## src/rtl/clock_divider_monitor.sv

```systemverilog
// Measures high/low phase lengths of a divided clock sampled in the clk_in domain,
// judges them against an expected half-period and reports lock, errors and an error count.
module clock_divider_monitor #(
  parameter int CNT_W      = 8,
  parameter int LOCK_COUNT = 4
) (
  input  logic             clk_in,
  input  logic             reset,
  input  logic             enable,
  input  logic             sig_in,
  input  logic [CNT_W-1:0] exp_half,
  output logic [CNT_W-1:0] half_len,
  output logic             meas_valid,
  output logic             locked,
  output logic             err,
  output logic [7:0]       err_count
);

  typedef enum logic [1:0] {IDLE, ACQ, CHECK, LOCKED} state_t;

  localparam logic [4:0] LOCK_TARGET = 5'(LOCK_COUNT);

  state_t           state_q, state_d;
  logic             sig_q;
  logic [CNT_W-1:0] run_cnt_q, run_cnt_d;
  logic [CNT_W-1:0] exp_q, exp_d;
  logic [CNT_W-1:0] half_len_q, half_len_d;
  logic [3:0]       good_q, good_d;
  logic             stuck_q, stuck_d;
  logic             meas_valid_q, meas_valid_d;
  logic             err_q, err_d;
  logic             locked_q, locked_d;
  logic [7:0]       err_count_q, err_count_d;

  logic       sig_edge;
  logic       monitoring;
  logic       measure;
  logic       stuck_hit;
  logic       judged;
  logic       match;
  logic [4:0] good_inc;

  assign sig_edge   = (sig_in != sig_q);
  assign monitoring = enable && ((state_q == CHECK) || (state_q == LOCKED));
  // The edge closing a stuck run is dropped; a coinciding edge always beats the stuck check.
  assign measure    = monitoring && sig_edge && !stuck_q;
  assign stuck_hit  = monitoring && !sig_edge && !stuck_q && (run_cnt_q == exp_q);
  assign judged     = measure || stuck_hit;
  assign match      = measure && (run_cnt_q == exp_q);
  assign good_inc   = {1'b0, good_q} + 5'd1;

  always_comb begin
    if (sig_edge)
      run_cnt_d = CNT_W'(1);
    else if (run_cnt_q == '1)
      run_cnt_d = run_cnt_q;
    else
      run_cnt_d = run_cnt_q + CNT_W'(1);
  end

  always_ff @(posedge clk_in) begin
    if (reset) begin
      state_q      <= IDLE;
      sig_q        <= 1'b0;
      run_cnt_q    <= '0;
      exp_q        <= '0;
      half_len_q   <= '0;
      good_q       <= '0;
      stuck_q      <= 1'b0;
      meas_valid_q <= 1'b0;
      err_q        <= 1'b0;
      locked_q     <= 1'b0;
      err_count_q  <= '0;
    end else begin
      state_q      <= state_d;
      sig_q        <= sig_in;
      run_cnt_q    <= run_cnt_d;
      exp_q        <= exp_d;
      half_len_q   <= half_len_d;
      good_q       <= good_d;
      stuck_q      <= stuck_d;
      meas_valid_q <= meas_valid_d;
      err_q        <= err_d;
      locked_q     <= locked_d;
      err_count_q  <= err_count_d;
    end
  end

  always_comb begin
    state_d = state_q;
    if (!enable) begin
      state_d = IDLE;
    end else begin
      unique case (state_q)
        IDLE:    if (exp_half != '0) state_d = ACQ;
        ACQ:     if (sig_edge) state_d = CHECK;
        CHECK:   if (match && (good_inc == LOCK_TARGET)) state_d = LOCKED;
        LOCKED:  if (judged && !match) state_d = CHECK;
        default: state_d = IDLE;
      endcase
    end
  end

  always_comb begin
    exp_d        = exp_q;
    good_d       = good_q;
    stuck_d      = stuck_q;
    half_len_d   = half_len_q;
    meas_valid_d = 1'b0;
    err_d        = 1'b0;
    err_count_d  = err_count_q;
    locked_d     = (state_d == LOCKED);

    if (!enable || (state_q == IDLE)) begin
      good_d  = '0;
      stuck_d = 1'b0;
    end
    if (enable && (state_q == IDLE) && (exp_half != '0))
      exp_d = exp_half;

    if (monitoring && sig_edge && stuck_q)
      stuck_d = 1'b0;
    if (stuck_hit)
      stuck_d = 1'b1;

    if (measure) begin
      half_len_d   = run_cnt_q;
      meas_valid_d = 1'b1;
    end

    if (judged) begin
      if (match) begin
        if (state_q == CHECK)
          good_d = good_inc[3:0];
      end else begin
        good_d = '0;
        if (state_q == LOCKED) begin
          err_d = 1'b1;
          if (err_count_q != 8'hFF)
            err_count_d = err_count_q + 8'd1;
        end
      end
    end
  end

  assign half_len   = half_len_q;
  assign meas_valid = meas_valid_q;
  assign locked     = locked_q;
  assign err        = err_q;
  assign err_count  = err_count_q;

endmodule

```

## config.mk

```make
export PLATFORM = asap7
export DESIGN_NAME = clock_divider_monitor
export DESIGN_NICKNAME = d
export VERILOG_FILES = /design/src/rtl/clock_divider_monitor.sv
export SDC_FILE = /design/constraint.sdc
export NUM_CORES = 1
export LEC_CHECK = 0
export BUFFER_PORTS_ARGS = -buffer_cell BUFx2_ASAP7_75t_R
export CAP_MARGIN = 30
export CORE_ASPECT_RATIO = 0.5
export CORE_MARGIN = 2
export CORE_UTILIZATION = 45
export CORNER = TC
export DETAILED_ROUTE_END_ITERATION = 8
export PLACE_DENSITY_LB_ADDON = 0.25
export SLEW_MARGIN = 20
export SYNTH_ARGS = -nofsm -noshare
export SYNTH_HDL_FRONTEND = slang
export SYNTH_SLANG_ARGS = --single-unit
```

## constraint.sdc

```tcl
# times in ps, capacitances in fF
create_clock -name clk_in -period 520 [get_ports clk_in]
set_input_delay 104 -clock clk_in [delete_from_list [all_inputs] [get_ports clk_in]]
set_output_delay 104 -clock clk_in [all_outputs]
set_load 5 [all_outputs]
```

==> results of run 1 <==
[path summary, 6_finish.rpt]
| path | depth (start not counted) | end | start | slack, ps |
|---|---|---|---|---|
| worst min-delay path | 1 | run_cnt_q[4]$_SDFFE_PP0N_ | run_cnt_q[4]$_SDFFE_PP0N_ | 64 |
| worst min register to register | 1 | run_cnt_q[4]$_SDFFE_PP0N_ | run_cnt_q[4]$_SDFFE_PP0N_ | 64 |
| worst max register to register | 6 | locked$_SDFF_PP0_ | state_q[1]$_SDFF_PP0_ | 193 |
| worst max-delay path | 6 | locked$_SDFF_PP0_ | state_q[1]$_SDFF_PP0_ | 193 |
[per-stage QoR]
stage | hold WS, ps | std cells | setup slack (ps) | power, mW
global placement | 64.6 | 304 | 158 | 0.126
CTS | 64.4 | 312 | 194 | 0.176
finish | 63.9 | 312 | 193 | 0.176
global route | 66.6 | 312 | 181 | 0.180
floorplan | 60.9 | 244 | 194 | 0.123
detailed placement | 64.8 | 304 | 154 | 0.126
[cell families after synthesis]
group                  Yosys count  synth area share
AO/OA/AOI/OAI                   50             0.178
flip-flops                      43             0.404
buffers and inverters           51            0.0920
XOR/XNOR                        12            0.0629
AND/OR/NAND/NOR                 88             0.264
[flip-flops by register name, indices dropped and copies added, names as in the netlist]
register and count:
err 1, err_count 8, exp_q 8, good_q 4, half_len 8, locked 1, meas_valid 1, run_cnt_q 8
sig_q 1, state_q 2, stuck_q 1
[power groups by stage]
stage               registers, mW  clock network (mW)  logic [mW]
finish                      0.103              0.0534      0.0196
global route                0.103              0.0567      0.0205
CTS                         0.103              0.0542      0.0196
detailed placement          0.107                   0      0.0195
global placement            0.107                   0      0.0192
floorplan                   0.106                   0      0.0171
[cells in the final DEF, fill, tap and decap left out, types with 3 or more instances in the layout]
cell type / netlist / routed
AOI21x1: 3 / 3
DFFHQNx1: 43 / 43
BUFx2: 8 / 31
INVx1: 38 / 38
BUFx4: 0 / 5
AND3x1: 11 / 11
AND4x1: 4 / 4
XNOR2x2: 9 / 9
OR3x1: 5 / 5
OA21x2: 6 / 6
AO21x1: 10 / 10
AND3x2: 7 / 7
OAI21x1: 3 / 3
NOR2x1: 12 / 12
OR4x1: 6 / 6
NAND2x1: 25 / 25
OA211x2: 22 / 22
AND2x2: 9 / 9
[per-layer routing]
| metal | routed length (um) | vias to the layer above |
|---|---|---|
| M2 | 243 | 1107 |
| M3 | 247 | 90 |
| M5 | 18 | 0 |
| M6 | 0 | 0 |
| M1 | - | 867 |
| M7 | 0 | - |
| M4 | 41 | 16 |
[critical path, cell delays in order (launching register included)]
cell and delay (ps):
DFFHQNx1 83, INVx1 40, AND4x2 70, AND5x1 49
AO21x1 21, OA21x2 23, AND3x2 28
[final cells by class]
| class | instances | area share |
|---|---|---|
| well taps | 42 | 0.0359 |
| clock buffers | 6 | 0.0171 |
| repair buffers | 31 | 0.0667 |
| inverters | 38 | 0.0487 |
| multi-input cells | 150 | 0.460 |
| flip-flops and latches | 43 | 0.368 |
| clock inverters | 2 | 0.00428 |
==> results.toml, run 1 <==
[setup_path]
critPathArrivalTime_ps = 372
critical_path.startpoint_type = "flip-flop"
required_ps = 565
path_max_fanout = 15
worstSetupEndpointType = "flip-flop"
worstSetupPathType = "flip-flop to flip-flop"

[floorplanning]
start_util = 0.470
fp.dieH_um = 9.88
die_x_um = 15.8
rows = 21
io_pins = 31
core_um2 = 66.1
die_area_um2 = 156

[clocking]
cts-root-buf = "BUFx4"
numCtsBuffers = 5
post_cts_resized = 0
cts_tree = "done"
ctsHoldBuffers = 0
post-cts-setup-buffers = 0
clockBufferDepth = 2
clk_latency_ps = 57
clock-sinks = 43
clk_pin_slew_ps = 27
htree_levels = 2

[timing]
setup_viol = 0
rsz0062_at_grt = "no"
layout_min_cycle_time_ps = 327
finalCritPeriodShare = 0.629
fmax_mhz = 3060
relSlewSlack = 0.572
setup-tns-final_ps = 0
finalHoldViolCount = 0
slew_viol_final = 0
fin_skew_ps = 4.17
tightestPinTransition_ps = 137

[power_and_ir_drop]
leakage_nw = 30.7
irDropWorstVdd_mv = 1.67
p_sw_mw = 0.0449
p_int_mw = 0.131
clkPwrFrac = 0.304
power.density_nw_per_um2 = 5150
power_frac_comb = 0.112
sw_frac_of_total = 0.255
seq_power_share = 0.584

[yosys]
ys_top_cells_by_count = "DFFHQNx1 (43), INVx1 (38), NAND2x1 (25)"
ys.flop_type = "DFFHQNx1"
yosysWarnings = 1
synth_top_area_frac = 0.404
yosysUniqueCellTypes = 31
yosysMostFrequentCell = "DFFHQNx1"
yosys-top-cells-area = "DFFHQNx1 (40%), OA211x2 (8.3%), NAND2x1 (7.0%)"
synth_cells = 244
yosys.area.top_type = "DFFHQNx1"
ys_seq_area_frac = 0.404
ys_ff_latch = 43
syn-cell-area_um2 = 31.1
syn_avg_cell_area_um2 = 0.127
syn_nets = 256
async_flop_share = 0

[global_route]
use_m3 = 0.0809
top_usage_layer = "M2"
grt_remaining_overflow = 0
m4_usage = 0.0174
grt_first_pass_wirelength_um = 897
grtUsageTotal = 0.0435
grt_util_m2 = 0.101
grt_pass1_vias = 1928
grt_start_max_net_pins = 21

[route]
routedWlPerCell_um = 1.76
drt_iter0_markers = 46
drc = 0
ant_nets = 0
drtPass1Iterations = 2
wirelength_um = 550
viasPerCell = 6.67
vias = 2080

[run_status]
status = "complete, no violations"

[final_layout]
fillers = 357
fin_util = 0.516
drive_gt1_frac = 0.367
antenna_cells = 0
finalNetCount = 281
syn2layout_area_growth_pct = 9.76
seq_area_um2 = 12.5
final_cell_area_um2 = 34.1
multi_input_area_um2 = 15.7

[place]
numPortBuffers = 30
hpwl_um = 430
postPlaceCellArea_um2 = 33.4
gp_congestion = 0.511

[worst_hold_path]
hp-class = "flip-flop to flip-flop"

[flow_run]
maxCapViolCount = 0
No activity file was read; power rests on OpenSTA's default activity.
==> inputs of run 2 (changes only) <==
Settings changed: ABC_AREA from default to 1.
Clock period 520 ps to 320 ps, I/O delays scaled along.
==> run 2 against run 1 <==
Effect of this change:
- register-to-register slack worse by 160 ps
- clock power grew 93%
- area after synthesis up 18%
- worst setup slack worse by 160 ps
- largest cell class unchanged
- largest power group unchanged
- clock-buffer cell count grew 1
- critical path type unchanged
- highest routed layer unchanged
- critical endpoint is now err_count[0]$_SDFFE_PP0P_
==> results.toml, run 2 <==
[run_status]
status = "complete, no violations"

[route]
drc = 0
top_layer = "M5"
wl_m4_um = 26
routedWlPerCell_um = 1.69
viasPerCell = 6.30
wl_m3_um = 295
vias = 2211
drtPass1Iterations = 2
drt_iter0_markers = 34
ant_nets = 0
routedLengthm2_um = 242
wirelength_um = 592

[floorplanning]
core_um2 = 78.8
rows = 23
die_area_um2 = 174
die_x_um = 16.8
start_util = 0.466
io_pins = 31
fp.dieH_um = 10.4

[timing]
relSlewSlack = 0.768
setup-tns-final_ps = 0
rsz0062_at_grt = "no"
whs_ps = 27.5
finalCritPeriodShare = 0.907
finalHoldViolCount = 0
fin_ws_ps = 29.7
tightestPinTransition_ps = 74.1
layout_min_cycle_time_ps = 290
fmax_mhz = 3440
setup_viol = 0
slew_viol_final = 0
fin_skew_ps = 3.80

[yosys]
ys.flop_type = "DFFHQNx1"
yosys.area.top_type = "DFFHQNx1"
syn_avg_cell_area_um2 = 0.137
yosysWarnings = 1
yosys-top-cells-area = "DFFHQNx1 (34%), AOI21x1 (7.6%), XOR2x2 (7.4%)"
yosysMostFrequentCell = "DFFHQNx1"
synth_top_area_frac = 0.342
syn-cell-area_um2 = 36.7
ys_ff_latch = 43
ys_seq_area_frac = 0.342
syn_nets = 280
synth_cells = 268
yosysUniqueCellTypes = 33
ys_top_cells_by_count = "DFFHQNx1 (43), INVx1 (32), AOI21x1 (24)"
async_flop_share = 0

[power_and_ir_drop]
seq_power_share = 0.525
sw_frac_of_total = 0.268
p_sw_mw = 0.0857
clkPwrFrac = 0.321
p_int_mw = 0.234
power_frac_comb = 0.154
leakage_nw = 36.9
power.density_nw_per_um2 = 7820
irDropWorstVdd_mv = 3.31

[setup_path]
rrSetupSlack_ps = 30
r2r-start = "run_cnt_q[0]$_SDFFE_PP0P_"
worstSetupPathType = "flip-flop to flip-flop"
ff2ff_path_depth = 8
worstSetupEndpoint = "err_count[0]$_SDFFE_PP0P_"
worstSetupEndpointType = "flip-flop"
required_ps = 364
startpoint = "run_cnt_q[0]$_SDFFE_PP0P_"
timing.rr.end = "err_count[0]$_SDFFE_PP0P_"
critPathArrivalTime_ps = 334
path_max_fanout = 8
critical_path.startpoint_type = "flip-flop"

[global_route]
grtUsageTotal = 0.0440
grt_pass1_vias = 2170
grt_remaining_overflow = 0
grt_first_pass_wirelength_um = 1020
grt_start_max_net_pins = 19

[place]
placedCellCount = 343
hpwl_um = 476
gp_congestion = 0.538
numPortBuffers = 30
pre_cts_slack_ps = 9.47

[clocking]
clk_pin_slew_ps = 26
ctsHoldBuffers = 0
cts-root-buf = "BUFx4"
clk_latency_ps = 58
numCtsBuffers = 5
htree_levels = 2
post-cts-setup-buffers = 0
clockBufferDepth = 2
clock-sinks = 43
cts_tree = "done"
post_cts_resized = 0

[final_layout]
antenna_cells = 0
final_common_cell = "DFFHQNx1"
layout.cells.non_filler = 351
finalNetCount = 316
fillers = 410
final_cell_mix = "DFFHQNx1 (43), INVx1 (32), BUFx2 (30), AOI21x1 (24)"
drive_gt1_frac = 0.410
syn2layout_area_growth_pct = 11.4

[flow_run]
maxCapViolCount = 0

[worst_hold_path]
hp-class = "input pin to flip-flop"
-- run 2: changes by cell type after synthesis, sizes merged, moves of 7 or more --
cell,delta
AND2,+7
AND3,-9
AOI21,+21
NAND2,-10
NAND3,+9
NOR2,+13
OA21,+8
OA211,-21
OAI21,+14
XOR2,+20
-- run 2: layout make-up --
cell class                 count  area, um2  area share
timing repair buffer          36       2.71      0.0663
clock buffer                   7      0.831      0.0203
tap                           46       1.34      0.0328
clock inverter                 1     0.0729     0.00178
sequential                    43       12.5       0.307
inverter                      39       1.88      0.0460
multi-input combinational    179       21.5       0.526
-- run 2: logic make-up after synthesis --
group | Yosys count | share of synthesized area
AND/OR/NAND/NOR | 88 | 0.276
buffers and inverters | 46 | 0.0727
AO/OA/AOI/OAI | 65 | 0.194
flip-flops | 43 | 0.342
XOR/XNOR | 26 | 0.116
-- run 2: per-stage QoR --
stage / cell area (um2) / utilization / total power, mW
2_1_floorplan: 36.7 / - / 0.217
3_3_place_gp: 40.0 / 0.507 / 0.224
3_5_place_dp: 40.0 / 0.507 / 0.224
4_1_cts: 40.9 / 0.519 / 0.321
5_1_grt: 40.9 / 0.519 / 0.329
6_report: 40.9 / 0.519 / 0.320
-- run 2: power by group through the flow --
stage	combinational, mW	clock, mW	sequential, mW
after floorplan	0.0424	0	0.174
after global placement	0.0490	0	0.175
after detailed placement	0.0495	0	0.175
after CTS	0.0497	0.104	0.168
after global routing	0.0518	0.109	0.168
final	0.0493	0.103	0.168
-- run 2: worst max-delay path: stages (launching register included) --
cell	delay, ps
DFFHQNx1	81
XNOR2x2	47
NAND2x1	12
NOR2x1	16
NAND2x2	19
OAI21x1	27
NAND3x2	39
OAI21x1	18
AOI21x1	13
-- run 2: how the worst min path moves through the flow --
| stage | slack [ps] | end | cells past startpoint | startpoint |
|---|---|---|---|---|
| after CTS | 27 | exp_q[7]$_SDFFE_PP0P_ | 3 | exp_half[7] |
| after global placement | 53 | half_len[1]$_SDFFE_PP0P_ | 1 | half_len[1]$_SDFFE_PP0P_ |
| after global routing | 25 | sig_q$_SDFF_PP0_ | 2 | sig_in |
| after floorplan | 51 | half_len[1]$_SDFFE_PP0P_ | 1 | half_len[1]$_SDFFE_PP0P_ |
| final | 27 | exp_q[7]$_SDFFE_PP0P_ | 3 | exp_half[7] |
| after detailed placement | 54 | err_count[7]$_SDFFE_PP0P_ | 1 | err_count[7]$_SDFFE_PP0P_ |
-- run 2: layer usage --
layer,vias up,track usage
M3,70,0.0888
M2,1189,0.0929
M4,30,0.0148
M1,922,-
M6,0,0
M7,-,0
M5,0,0.0164
==> inputs of run 3 (changes only) <==
Settings changed: ABC_AREA 1 to default.
==> run 3 against run 2 <==
Effect of this change:
- highest routed layer unchanged
- global-route usage rose by 0.096 points
- wire length down 6.6%
- critical path type unchanged
- die area decreased by 11%
- final cell count fell by 8.5%
==> results.toml, run 3 (synthesis results as in run 1) <==
[run_status]
status = "complete, no violations"

[timing]
finalCritPeriodShare = 0.916
layout_min_cycle_time_ps = 293
rsz0062_at_grt = "no"
fmax_mhz = 3410
setup-tns-final_ps = 0
slew_viol_final = 0
tightestPinTransition_ps = 76.6
relSlewSlack = 0.761
setup_viol = 0
finalHoldViolCount = 0
fin_skew_ps = 3.78

[route]
ant_nets = 0
viasPerCell = 6.77
routedWlPerCell_um = 1.72
wirelength_um = 553
vias = 2174
drc = 0
drtPass1Iterations = 3
drt_iter0_markers = 92

[final_layout]
drive_gt1_frac = 0.387
antenna_cells = 0
final_cell_mix = "DFFHQNx1 (43), INVx1 (38), BUFx2 (30), NAND2x1 (25), OA211x2 (22)"
finalNetCount = 290
fin_util = 0.530
syn2layout_area_growth_pct = 12.9
fillers = 358
final_common_cell = "DFFHQNx1"

[setup_path]
timing.rr.end = "err_count[1]$_SDFFE_PP0P_"
worstSetupPathType = "flip-flop to flip-flop"
path_max_fanout = 10
crit_chain = "XNOR2x2 > AND4x1 > AND3x1 > OA21x2 > AO21x1 > AND3x2"
required_ps = 365
critical_path.startpoint_type = "flip-flop"
ff2ff_path_depth = 6
cp.buffers_inverters = 0
slowest_delay_ps = 69
crit_family = "simple AND/OR/NAND/NOR gates"
critPathArrivalTime_ps = 338
rrSetupSlack_ps = 27
worstSetupEndpointType = "flip-flop"
crit_slowest_cell = "DFFHQNx1"
r2r-start = "run_cnt_q[3]$_SDFFE_PP0N_"

[power_and_ir_drop]
power.density_nw_per_um2 = 8560
irDropWorstVdd_mv = 3.30
leakage_nw = 32.7

[floorplanning]
core_um2 = 66.1
die_area_um2 = 156
rows = 21
io_pins = 31
fp.dieH_um = 9.88
start_util = 0.470
die_x_um = 15.8

[global_route]
grt_start_max_net_pins = 35
grt_first_pass_wirelength_um = 935
grt_pass1_vias = 1999
grtUsageTotal = 0.0449
grt_remaining_overflow = 0

[clocking]
cts_tree = "done"
htree_levels = 2
clockBufferDepth = 2
clk_pin_slew_ps = 25
ctsHoldBuffers = 0
numCtsBuffers = 5
post-cts-setup-buffers = 0
clk_latency_ps = 57
cts-root-buf = "BUFx4"
post_cts_resized = 0
clock-sinks = 43

[place]
hpwl_um = 422
numPortBuffers = 30
gp_congestion = 0.511

[worst_hold_path]
hp-class = "input pin to flip-flop"
min_from = "sig_in"
whs_path_depth = 2
holdPathEnd = "sig_q$_SDFF_PP0_"

[flow_run]
maxCapViolCount = 0
-- run 3: layout make-up --
class | instances | area [um2] | area share
multi-input cells | 150 | 15.7 | 0.447
flip-flops and latches | 43 | 12.5 | 0.358
repair buffers | 40 | 3.06 | 0.0873
inverters | 38 | 1.66 | 0.0474
well taps | 42 | 1.22 | 0.0349
clock buffers | 7 | 0.831 | 0.0237
clock inverters | 1 | 0.0729 | 0.00208
-- run 3: where the power goes --
group	internal (mW)	switching [mW]	leakage, nW
Clock	0.0484	0.0523	1.12
Combinational	0.0165	0.0166	22.1
Sequential	0.163	0.00369	9.50
-- run 3: stage by stage --
step / hold WS [ps] / worst slack, ps / instances / total power, mW / cell area (um2)
after CTS: 29.7 / 27.3 / 321 / 0.303 / 35.1
after global placement: 66.0 / 12.4 / 313 / 0.206 / 34.2
after floorplan: 60.9 / 34.0 / 244 / 0.200 / 31.1
final: 29.5 / 26.8 / 321 / 0.300 / 35.1
after global routing: 28.0 / 18.1 / 321 / 0.310 / 35.1
after detailed placement: 66.7 / 9.00 / 313 / 0.206 / 34.2
-- run 3: worst max path at each step --
stage	from	end	slack, ps	depth (start not counted)
3_5_place_dp	sig_in	err_count[1]$_SDFFE_PP0P_	9	7
2_1_floorplan	sig_in	err_count[1]$_SDFFE_PP0P_	34	7
3_3_place_gp	sig_in	err_count[4]$_SDFFE_PP0P_	12	7
6_report	run_cnt_q[3]$_SDFFE_PP0N_	err_count[1]$_SDFFE_PP0P_	27	6
5_1_grt	run_cnt_q[3]$_SDFFE_PP0N_	err_count[2]$_SDFFE_PP0P_	18	6
4_1_cts	run_cnt_q[3]$_SDFFE_PP0N_	err_count[1]$_SDFFE_PP0P_	27	6
-- run 3: per-layer routing --
metal,track usage,wire length [um]
M2,0.106,246
M3,0.0814,247
M4,0.0167,39
M5,0.0156,20
M6,0,0
M7,0,0
